`config.mk`:
```
export PLATFORM = asap7
export DESIGN_NAME = frankie_io_hub
export DESIGN_NICKNAME = d
export VERILOG_FILES = /design/src/rtl/frankie_io_pkg.sv /design/src/rtl/frankie_io_fifo.sv /design/src/rtl/frankie_io_hub.sv
export SDC_FILE = /design/constraint.sdc
export NUM_CORES = 1
export LEC_CHECK = 0
export BUFFER_PORTS_ARGS = -buffer_cell BUFx4_ASAP7_75t_R
export CORE_MARGIN = 1
export CORE_UTILIZATION = 55
export CORNER = TC
export CTS_CLUSTER_DIAMETER = 30
export CTS_CLUSTER_SIZE = 10
export DETAILED_ROUTE_END_ITERATION = 10
export PLACE_DENSITY = 0.76
export SLEW_MARGIN = 30
export SYNTH_ARGS = -nofsm -noshare
export SYNTH_HDL_FRONTEND = slang
export SYNTH_HIERARCHICAL = 1
export SYNTH_MINIMUM_KEEP_SIZE = 0
export SYNTH_SLANG_ARGS = --single-unit
```
`constraint.sdc`:
```
# times in ps, capacitances in fF
create_clock -name clock -period 430 [get_ports clock]
set_input_delay 43 -clock clock [delete_from_list [all_inputs] [get_ports clock]]
set_output_delay 43 -clock clock [all_outputs]
set_load 10 [all_outputs]
```
`src/rtl/frankie_io_pkg.sv`:
```
// Shared defaults and status-word layout for the frankie IO hub.
package frankie_io_pkg;

   localparam int DEF_DATA_W   = 16;
   localparam int DEF_CHANNELS = 4;
   localparam int DEF_IN_DEPTH = 4;

   // Status word is {underflow, full, nonempty}; field offset = index * CHANNELS.
   localparam int STAT_NONEMPTY_IDX  = 0;
   localparam int STAT_FULL_IDX      = 1;
   localparam int STAT_UNDERFLOW_IDX = 2;

   function automatic int stat_off(input int idx, input int channels);
      return idx * channels;
   endfunction

endpackage

```
`src/rtl/frankie_io_fifo.sv`:
```
// Per-channel synchronous FIFO: head is visible combinationally, push/pop take effect on the edge.
// Push when full and pop when empty are ignored, so the caller decides what those mean.
module frankie_io_fifo #(
   parameter int DATA_W = 16,
   parameter int DEPTH  = 4
) (
   input  logic              clock,
   input  logic              reset,
   input  logic              push,
   input  logic [DATA_W-1:0] push_dat,
   input  logic              pop,
   output logic              full,
   output logic              empty,
   output logic [DATA_W-1:0] head
);

   localparam int PW = $clog2(DEPTH);

   logic [DATA_W-1:0] mem_q [DEPTH];
   logic [PW-1:0]     wr_ptr_q, rd_ptr_q;
   logic [PW:0]       count_q;
   logic              do_push, do_pop;

   assign full    = (count_q == (PW+1)'(DEPTH));
   assign empty   = (count_q == '0);
   assign head    = mem_q[rd_ptr_q];
   assign do_push = push && !full;
   assign do_pop  = pop && !empty;

   always_ff @(posedge clock or negedge reset) begin
      if (!reset) begin
         wr_ptr_q <= '0;
         rd_ptr_q <= '0;
         count_q  <= '0;
         for (int i = 0; i < DEPTH; i++) mem_q[i] <= '0;
      end else begin
         if (do_push) begin
            mem_q[wr_ptr_q] <= push_dat;
            wr_ptr_q        <= wr_ptr_q + 1'b1;
         end
         if (do_pop) rd_ptr_q <= rd_ptr_q + 1'b1;
         case ({do_push, do_pop})
            2'b10:   count_q <= count_q + 1'b1;
            2'b01:   count_q <= count_q - 1'b1;
            default: count_q <= count_q;
         endcase
      end
   end

endmodule

```
`src/rtl/frankie_io_hub.sv`:
```
// IO hub: per-channel input FIFOs read by the core, output latches written by it; reads answer one cycle later.
// External pushes back off via io_in_ready; optional write-to-FIFO loopback under FRANKIE_IO_LOOPBACK_EN.
module frankie_io_hub
   import frankie_io_pkg::*;
#(
   parameter int DATA_W   = DEF_DATA_W,
   parameter int CHANNELS = DEF_CHANNELS,
   parameter int IN_DEPTH = DEF_IN_DEPTH
) (
   input  logic                         clock,
   input  logic                         reset,
   input  logic [$clog2(CHANNELS):0]    io_addr,
   input  logic                         io_rd,
   input  logic                         io_wr,
   input  logic [DATA_W-1:0]            io_wdata,
   output logic [DATA_W-1:0]            io_rdata,
   output logic                         io_rvalid,
   input  logic [CHANNELS*DATA_W-1:0]   io_in,
   input  logic [CHANNELS-1:0]          io_in_valid,
   output logic [CHANNELS-1:0]          io_in_ready,
   output logic [CHANNELS*DATA_W-1:0]   io_out,
   output logic [CHANNELS-1:0]          io_out_strobe
);

   localparam int AW   = $clog2(CHANNELS) + 1;
   localparam int SELW = AW - 1;
   localparam int SW   = 3 * CHANNELS;

   logic [DATA_W-1:0]   head     [CHANNELS];
   logic [DATA_W-1:0]   push_dat [CHANNELS];
   logic [DATA_W-1:0]   out_q    [CHANNELS];
   logic [CHANNELS-1:0] full, empty, push, pop, hit, lb_push;
   logic [CHANNELS-1:0] underflow_q, underflow_d, strobe_q, strobe_d;
   logic [DATA_W-1:0]   rdata_q, rdata_d;
   logic                rvalid_q;
   logic [SW-1:0]       stat;

   always_comb begin
      hit = '0;
      for (int c = 0; c < CHANNELS; c++) hit[c] = (io_addr[SELW-1:0] == SELW'(c));
   end

   always_comb begin
      stat = '0;
      stat[stat_off(STAT_NONEMPTY_IDX, CHANNELS)  +: CHANNELS] = ~empty;
      stat[stat_off(STAT_FULL_IDX, CHANNELS)      +: CHANNELS] = full;
      stat[stat_off(STAT_UNDERFLOW_IDX, CHANNELS) +: CHANNELS] = underflow_q;
   end

   // A read wins over a simultaneous write, so writes only decode when io_rd is low.
   always_comb begin
      rdata_d     = '0;
      underflow_d = underflow_q;
      strobe_d    = '0;
      pop         = '0;
      if (io_rd) begin
         if (io_addr[AW-1]) begin
            rdata_d     = DATA_W'(stat);
            underflow_d = '0;
         end else begin
            for (int c = 0; c < CHANNELS; c++) begin
               if (hit[c]) begin
                  if (empty[c]) underflow_d[c] = 1'b1;
                  else begin
                     rdata_d = head[c];
                     pop[c]  = 1'b1;
                  end
               end
            end
         end
      end else if (io_wr && !io_addr[AW-1]) begin
         strobe_d = hit;
      end
   end

`ifdef FRANKIE_IO_LOOPBACK_EN
   logic [CHANNELS-1:0] loopback_q;

   always_ff @(posedge clock or negedge reset) begin
      if (!reset) loopback_q <= '0;
      else if (io_wr && !io_rd && io_addr[AW-1]) loopback_q <= io_wdata[CHANNELS-1:0];
   end

   assign io_in_ready = ~full & ~loopback_q;
   assign lb_push     = strobe_d & loopback_q & ~full;
`else
   assign io_in_ready = ~full;
   assign lb_push     = '0;
`endif

   for (genvar c = 0; c < CHANNELS; c++) begin : g_ch
      assign push[c]     = (io_in_valid[c] && io_in_ready[c]) || lb_push[c];
      assign push_dat[c] = lb_push[c] ? io_wdata : io_in[c*DATA_W +: DATA_W];
      assign io_out[c*DATA_W +: DATA_W] = out_q[c];

      frankie_io_fifo #(.DATA_W(DATA_W), .DEPTH(IN_DEPTH)) u_fifo (
         .clock    (clock),
         .reset    (reset),
         .push     (push[c]),
         .push_dat (push_dat[c]),
         .pop      (pop[c]),
         .full     (full[c]),
         .empty    (empty[c]),
         .head     (head[c])
      );
   end

   always_ff @(posedge clock or negedge reset) begin
      if (!reset) begin
         rdata_q     <= '0;
         rvalid_q    <= 1'b0;
         underflow_q <= '0;
         strobe_q    <= '0;
         for (int c = 0; c < CHANNELS; c++) out_q[c] <= '0;
      end else begin
         rdata_q     <= rdata_d;
         rvalid_q    <= io_rd;
         underflow_q <= underflow_d;
         strobe_q    <= strobe_d;
         for (int c = 0; c < CHANNELS; c++) if (strobe_d[c]) out_q[c] <= io_wdata;
      end
   end

   assign io_rdata      = rdata_q;
   assign io_rvalid     = rvalid_q;
   assign io_out_strobe = strobe_q;

endmodule

```
==> run metrics, run 1 <==
status finished, final reports clean; drt via density between 7 and 8; M2 WL ~2200 um; Syn Std Cell Area between 200 and 300 um2; CP Class register to register; peak supply drop 6950 uV; maximum net fanout on the critical path 18; final setup TNS 0 ps; Post-CTS Setup Bufs 0; cell count after synthesis 1965; DRT Wirelength around 6300 um; DRT Pass-1 Iters 4; layout cell share with drive strength beyond 1 0.357; post-layout min period roughly 380 ps; final hold vios 0; Core ar. 507 um2; Finish-stage setup viols 0; r2r worst-path depth 7; Async SR Flop Fraction 1.00; TritonCTS clock tree done; global-route wire length before repair ~9800 um; Reg-to-Reg End g_ch[0].u_fifo/mem_q[37]; final worst slack 53.8 ps; most frequent cells in the layout DFFASRHQNx1 (373), TIEHIx1 (373), NAND2x1 (265); Row Count 83; initial drt markers 648; M3 WL between 3000 and 4000 um; clock transition at the registers of the reported paths 12 ps; CTS buffer count 43; io pins 180; final slew viol count 0; chip height 24.7 um; CTS max path bufs 3; RePlAce Congestion between 0.5 and 0.6; worst hold slack 2.51 ps; drt drc 0; Max Fclk 2.66 GHz; reg2reg start g_ch[0].u_fifo/count_q[1]; P&R area growth vs syn 20.5%; via count 20400; Worst Setup End Kind register; drt wl/cell 2.26 um; post-detail-place hpwl roughly 4200 um; clk sinks about 370; gr ovfl total 0; Total Routing Usage GR 0.124; flops & latches, synth 373; pwr dens ~16000 mW/mm2; M4 wire len 833 um; R2R Setup Slk 54 ps; unrepaired setup endpoints after global routing no; CTS H-tree lvls 2; worst slew pin tran approximately 170 ps; Leak 237 nW; clk_skew around 9.3 ps; max_slew headroom 0.459; post-synthesis sequential area ratio 0.500; Yosys Warn Count 36; Distinct cells, synth 38; # nets final 2736; ant diodes 0; pre-CTS WS 69.4 ps; Die ar. 608 um2; clock latency on the worst-skew pair 95 ps; initial core utilization 0.557; dominant synthesized flop cell DFFASRHQNx1; Die Wd around 25 um; maxcap violations 0; Worst Setup EP g_ch[0].u_fifo/mem_q[37]; period utilisation layout 0.875; Critical path origin g_ch[0].u_fifo/count_q[1]; Hold Crit Class primary input to async pin; Post-DRT Antenna Nets 0; CP Launch Type register; post-layout util 0.671; Pwr Total 5.59 mW; WP data required 500 ps; clk root buf BUFx8; pin count of the biggest net entering global routing 88; Port-buffer cells approximately 180; vias in the first global route about 18000; Max Used Layer M5; synthesized area per cell roughly 0.14 um2; WP data arrival 446 ps
worst max-delay path, cell delays in order, from the launching register on:
cell and delay (ps):
DFFASRHQNx1 91, AND2x2 37, AND2x2 25, INVx1 11, AND2x2 28, OA211x2 67
NAND2x2 53, AO21x2 34
power breakdown:
part           total [mW]  switching, mW  internal [mW]  leakage (nW)
sequential           1.90          0.300           1.60          65.7
clock                1.08          0.408          0.672          21.8
combinational        2.61           1.33           1.28           150
final cells by class:
cell class	count	area, um2
Multi-Input combinational cell	1190	116
Fill cell	2579	167
Timing Repair Buffer	403	36.4
Clock inverter	1	0.117
Tie cell	373	16.3
Tap cell	166	4.84
Sequential cell	373	141
Clock buffer	45	13.7
Inverter	261	11.6
metal layers:
| layer | vias to the layer above | track usage |
|---|---|---|
| M7 | - | 0 |
| M6 | 0 | 0 |
| M5 | 0 | 0.0239 |
| M4 | 151 | 0.0303 |
| M3 | 1490 | 0.256 |
| M2 | 11400 | 0.301 |
| M1 | 7374 | - |
cells in the mapped netlist (3+ instances only):
cell / n / area share
DFFASRHQNx1: 373 / 0.50
AO221x1: 16 / 0.0083
AO22x2: 9 / 0.0046
NAND2x1: 265 / 0.082
AND2x2: 82 / 0.025
INVx1: 255 / 0.039
NAND2x2: 9 / 0.0046
XNOR2x1: 4 / 0.0025
OR3x1: 13 / 0.0040
AO21x1: 209 / 0.065
OR5x1: 4 / 0.0017
OA211x2: 88 / 0.036
TIEHIx1: 5 / 0.00077
BUFx6f: 36 / 0.019
BUFx3: 15 / 0.0046
AO32x1: 5 / 0.0021
AO222x2: 4 / 0.0025
AND3x1: 88 / 0.027
XOR2x2: 4 / 0.0023
XNOR2x2: 12 / 0.0068
OA21x2: 209 / 0.075
AO21x2: 60 / 0.022
NOR2x1: 77 / 0.024
INVx4: 3 / 0.00093
AO211x2: 4 / 0.0033
BUFx2: 78 / 0.020
OR2x2: 7 / 0.0022
OAI21x1: 12 / 0.0050
BUFx4f: 5 / 0.0021
stage by stage:
step / instances / area [um2]
final: 2812 / 340
after global routing: 2812 / 340
after CTS: 2804 / 339
after detailed placement: 2582 / 313
after global placement: 2582 / 313
after floorplan: 2333 / 299
kinds of logic after synthesis:
family	after synthesis	share of synthesized area
buffers and inverters	397	0.0884
AO/OA/AOI/OAI	620	0.226
XOR/XNOR	20	0.0116
other	5	0.000774
flip-flops	373	0.500
AND/OR/NAND/NOR	550	0.173
worst min path at each step:
stage / end / from / cells after the start / slack, ps
global placement: g_ch[1].u_fifo/mem_q[39] / reset / 1 / 57
floorplan: g_ch[0].u_fifo/count_q[0] / reset / 0 / 22
finish: g_ch[1].u_fifo/mem_q[23] / reset / 4 / 3
detailed placement: g_ch[1].u_fifo/mem_q[7] / reset / 1 / 54
CTS: g_ch[2].u_fifo/mem_q[18] / io_in[34] / 3 / 0.02
global route: underflow_q[2] / io_addr[1] / 3 / 1
repair_timing:
item	in CTS	in global routing
setup endpoints to repair	0	0
endpoints found under the hold margin	409	13
hold buffers	176	7
state kept, by name, summed over array words and instances (netlist names):
register,flops
io_out_strobe,4
g_ch.u_fifo/wr_ptr_q,8
g_ch.u_fifo/mem_q,256
io_rvalid,1
g_ch.u_fifo/rd_ptr_q,8
io_rdata,16
g_ch.u_fifo/count_q,12
io_out,64
underflow_q,4
(Power assumes the default switching activity.)
==> run 2, diff against run 1 <==
--- a/config.mk
+++ b/config.mk
@@ -9,7 +9,6 @@
 export CORE_MARGIN = 1
 export CORE_UTILIZATION = 55
 export CORNER = TC
-export CTS_CLUSTER_DIAMETER = 30
 export CTS_CLUSTER_SIZE = 10
 export DETAILED_ROUTE_END_ITERATION = 10
 export PLACE_DENSITY = 0.76
==> constraint.sdc (replaced) <==
# times in ps, capacitances in fF
create_clock -name clock -period 437 [get_ports clock]
set_input_delay 65.55 -clock clock [delete_from_list [all_inputs] [get_ports clock]]
set_output_delay 65.55 -clock clock [all_outputs]
set_load 10 [all_outputs]
==> run metrics, run 2 (synthesis gave the netlist of run 1 again) <==
status finished, final reports clean; CTS buffer count 43 (unchanged); pwr dens 16600 mW/mm2 (+0.85%); initial drt markers 535 (-17%); clock transition at the registers of the reported paths 12 ps (about the same); maximum net fanout on the critical path 32 (+14); worst slew pin tran 167 ps (-5.76 ps); Die Wd 24.7 um (unchanged); final setup TNS 0 ps (unchanged); period utilisation layout 0.877 (+0.00183); gr ovfl total 0 (unchanged); Register Area 141 um2 (unchanged); area of the multi-input gates 116 um2 (unchanged); drt drc 0 (unchanged); Finish-stage setup viols 0 (unchanged); Post-CTS Setup Bufs 0 (unchanged); clk root buf BUFx8; max reg flops 256 (unchanged); clk_skew 9.63 ps (+0.309 ps); filler instances 2539 (-1.6%); CP Class register to register; most frequent cell on the critical path AND2x2; Hold Crit Class primary input to register; Largest Register g_ch.u_fifo/mem_q; # nets final 2593 (-5.2%); clk sinks 373 (unchanged); Worst Setup End Kind register; max_slew headroom 0.477 (+0.0180); Row Count 83 (unchanged); Crit-path slowest cell DFFASRHQNx1; vias in the first global route 17400 (-3.8%); final hold vios 0 (unchanged); post-layout util 0.651 (-0.0203); global-route wire length before repair 9400 um (-4.2%); WP data required 506 ps (+6 ps); Leak 228 nW (-3.9%); WP data arrival 452 ps (+6 ps); io pins 180 (unchanged); maxcap violations 0 (unchanged); CTS H-tree lvls 2 (unchanged); drt via density 7.31 (+0.82%); pin count of the biggest net entering global routing 130 (+48%); clock latency on the worst-skew pair 96 ps (about the same); P&R area growth vs syn 16.8%; DRT Wirelength 6060 um (-4.6%); Post-DRT Antenna Nets 0 (unchanged); ant diodes 0 (unchanged); post-layout min period 383 ps (+6.92 ps); unrepaired setup endpoints after global routing no; CP Cell Sequence AND2x2 > AND2x2 > INVx1 > AND2x2 > NAND2x1 > AO211x2 > OA21x2; CP Launch Type register; Max Fclk 2.61 GHz (-1.8%); Total Routing Usage GR 0.118 (-0.00623); CP max stage delay 90 ps (about the same); drt wl/cell 2.27 um (+0.51%); peak supply drop 6600 uV (-4.9%); most frequent cells in the layout DFFASRHQNx1 (373), TIEHIx1 (373), NAND2x1 (265); chip height 24.7 um (unchanged); RePlAce Congestion 0.567 (-3.5%); TritonCTS clock tree done; Die ar. 608 um2 (unchanged); DRT Pass-1 Iters 5 (+1); Core ar. 507 um2 (unchanged); via count 19500 (-4.3%); final slew viol count 0 (unchanged); initial core utilization 0.557 (unchanged); post-detail-place hpwl 4090 um (-1.7%); layout cell share with drive strength beyond 1 0.320 (-0.0367); Port-buffer cells 179 (unchanged); CTS max path bufs 3 (unchanged)
[run 2: cell count changes in the layout (fill, tap and decap cells not counted), sizes merged]
cell | before | now
BUF | 448 | 305
[run 2: repair_timing]
action                     in CTS  in global routing
hold endpoints to repair       48                 35
hold buffers                   14                 26
setup endpoints to repair       0                  0
gates resized for setup         0                  0
[run 2: metal layers]
metal	global-route usage	routed length [um]	up-vias
M6	0	6	0
M4	0.0302	781	160
M5	0.0280	204	4
M7	0	0	-
M1	-	-	7084
M2	0.285	2080	10900
M3	0.238	2980	1390
[run 2: stage by stage]
| stage | setup WS [ps] | cell area, um2 | std cells | hold slack [ps] | power (mW) |
|---|---|---|---|---|---|
| 3_5_place_dp | 64.0 | 312 | 2581 | 62.7 | 4.39 |
| 2_1_floorplan | 75.8 | 299 | 2333 | 44.4 | 4.07 |
| 3_3_place_gp | 74.6 | 312 | 2581 | 62.3 | 4.36 |
| 6_report | 53.9 | 330 | 2669 | 3.88 | 5.46 |
| 5_1_grt | 46.0 | 330 | 2669 | 0.0571 | 5.64 |
| 4_1_cts | 63.9 | 327 | 2641 | 0.135 | 5.46 |
[run 2: final timing paths]
| kind | startpoint | end | slack (ps) | depth (start not counted) |
|---|---|---|---|---|
| hold reg to reg | underflow_q[0] | underflow_q[0] | 63 | 1 |
| hold / removal | io_in[3] | g_ch[0].u_fifo/mem_q[3] | 4 | 2 |
| setup reg to reg | g_ch[0].u_fifo/count_q[1] | g_ch[0].u_fifo/mem_q[26] | 54 | 7 |
| setup / recovery | g_ch[0].u_fifo/count_q[1] | g_ch[0].u_fifo/mem_q[26] | 54 | 7 |
| max in group asynchronous | reset | g_ch[1].u_fifo/rd_ptr_q[0] | 214 | 6 |
| min in group asynchronous | reset | g_ch[1].u_fifo/mem_q[5] | 17 | 4 |
[run 2: critical path, delay by kind of cell, from the launching register on]
family | cells | cell delay [ps]
AO/OA/AOI/OAI | 2 | 127
buffers and inverters | 1 | 13
flip-flops | 1 | 90
AND/OR/NAND/NOR | 4 | 107
[run 2: power by group]
part | switching (mW) | leakage [nW] | internal (mW)
clock | 0.402 | 21.8 | 0.661
sequential | 0.300 | 65.7 | 1.57
combinational | 1.29 | 141 | 1.24
[run 2: cell type report]
type,count,area share
well taps,166,0.0147
clock buffers,45,0.0415
multi-input cells,1190,0.351
clock inverters,1,0.000353
repair buffers,260,0.0791
tie cells,373,0.0494
inverters,261,0.0352
flip-flops and latches,373,0.428
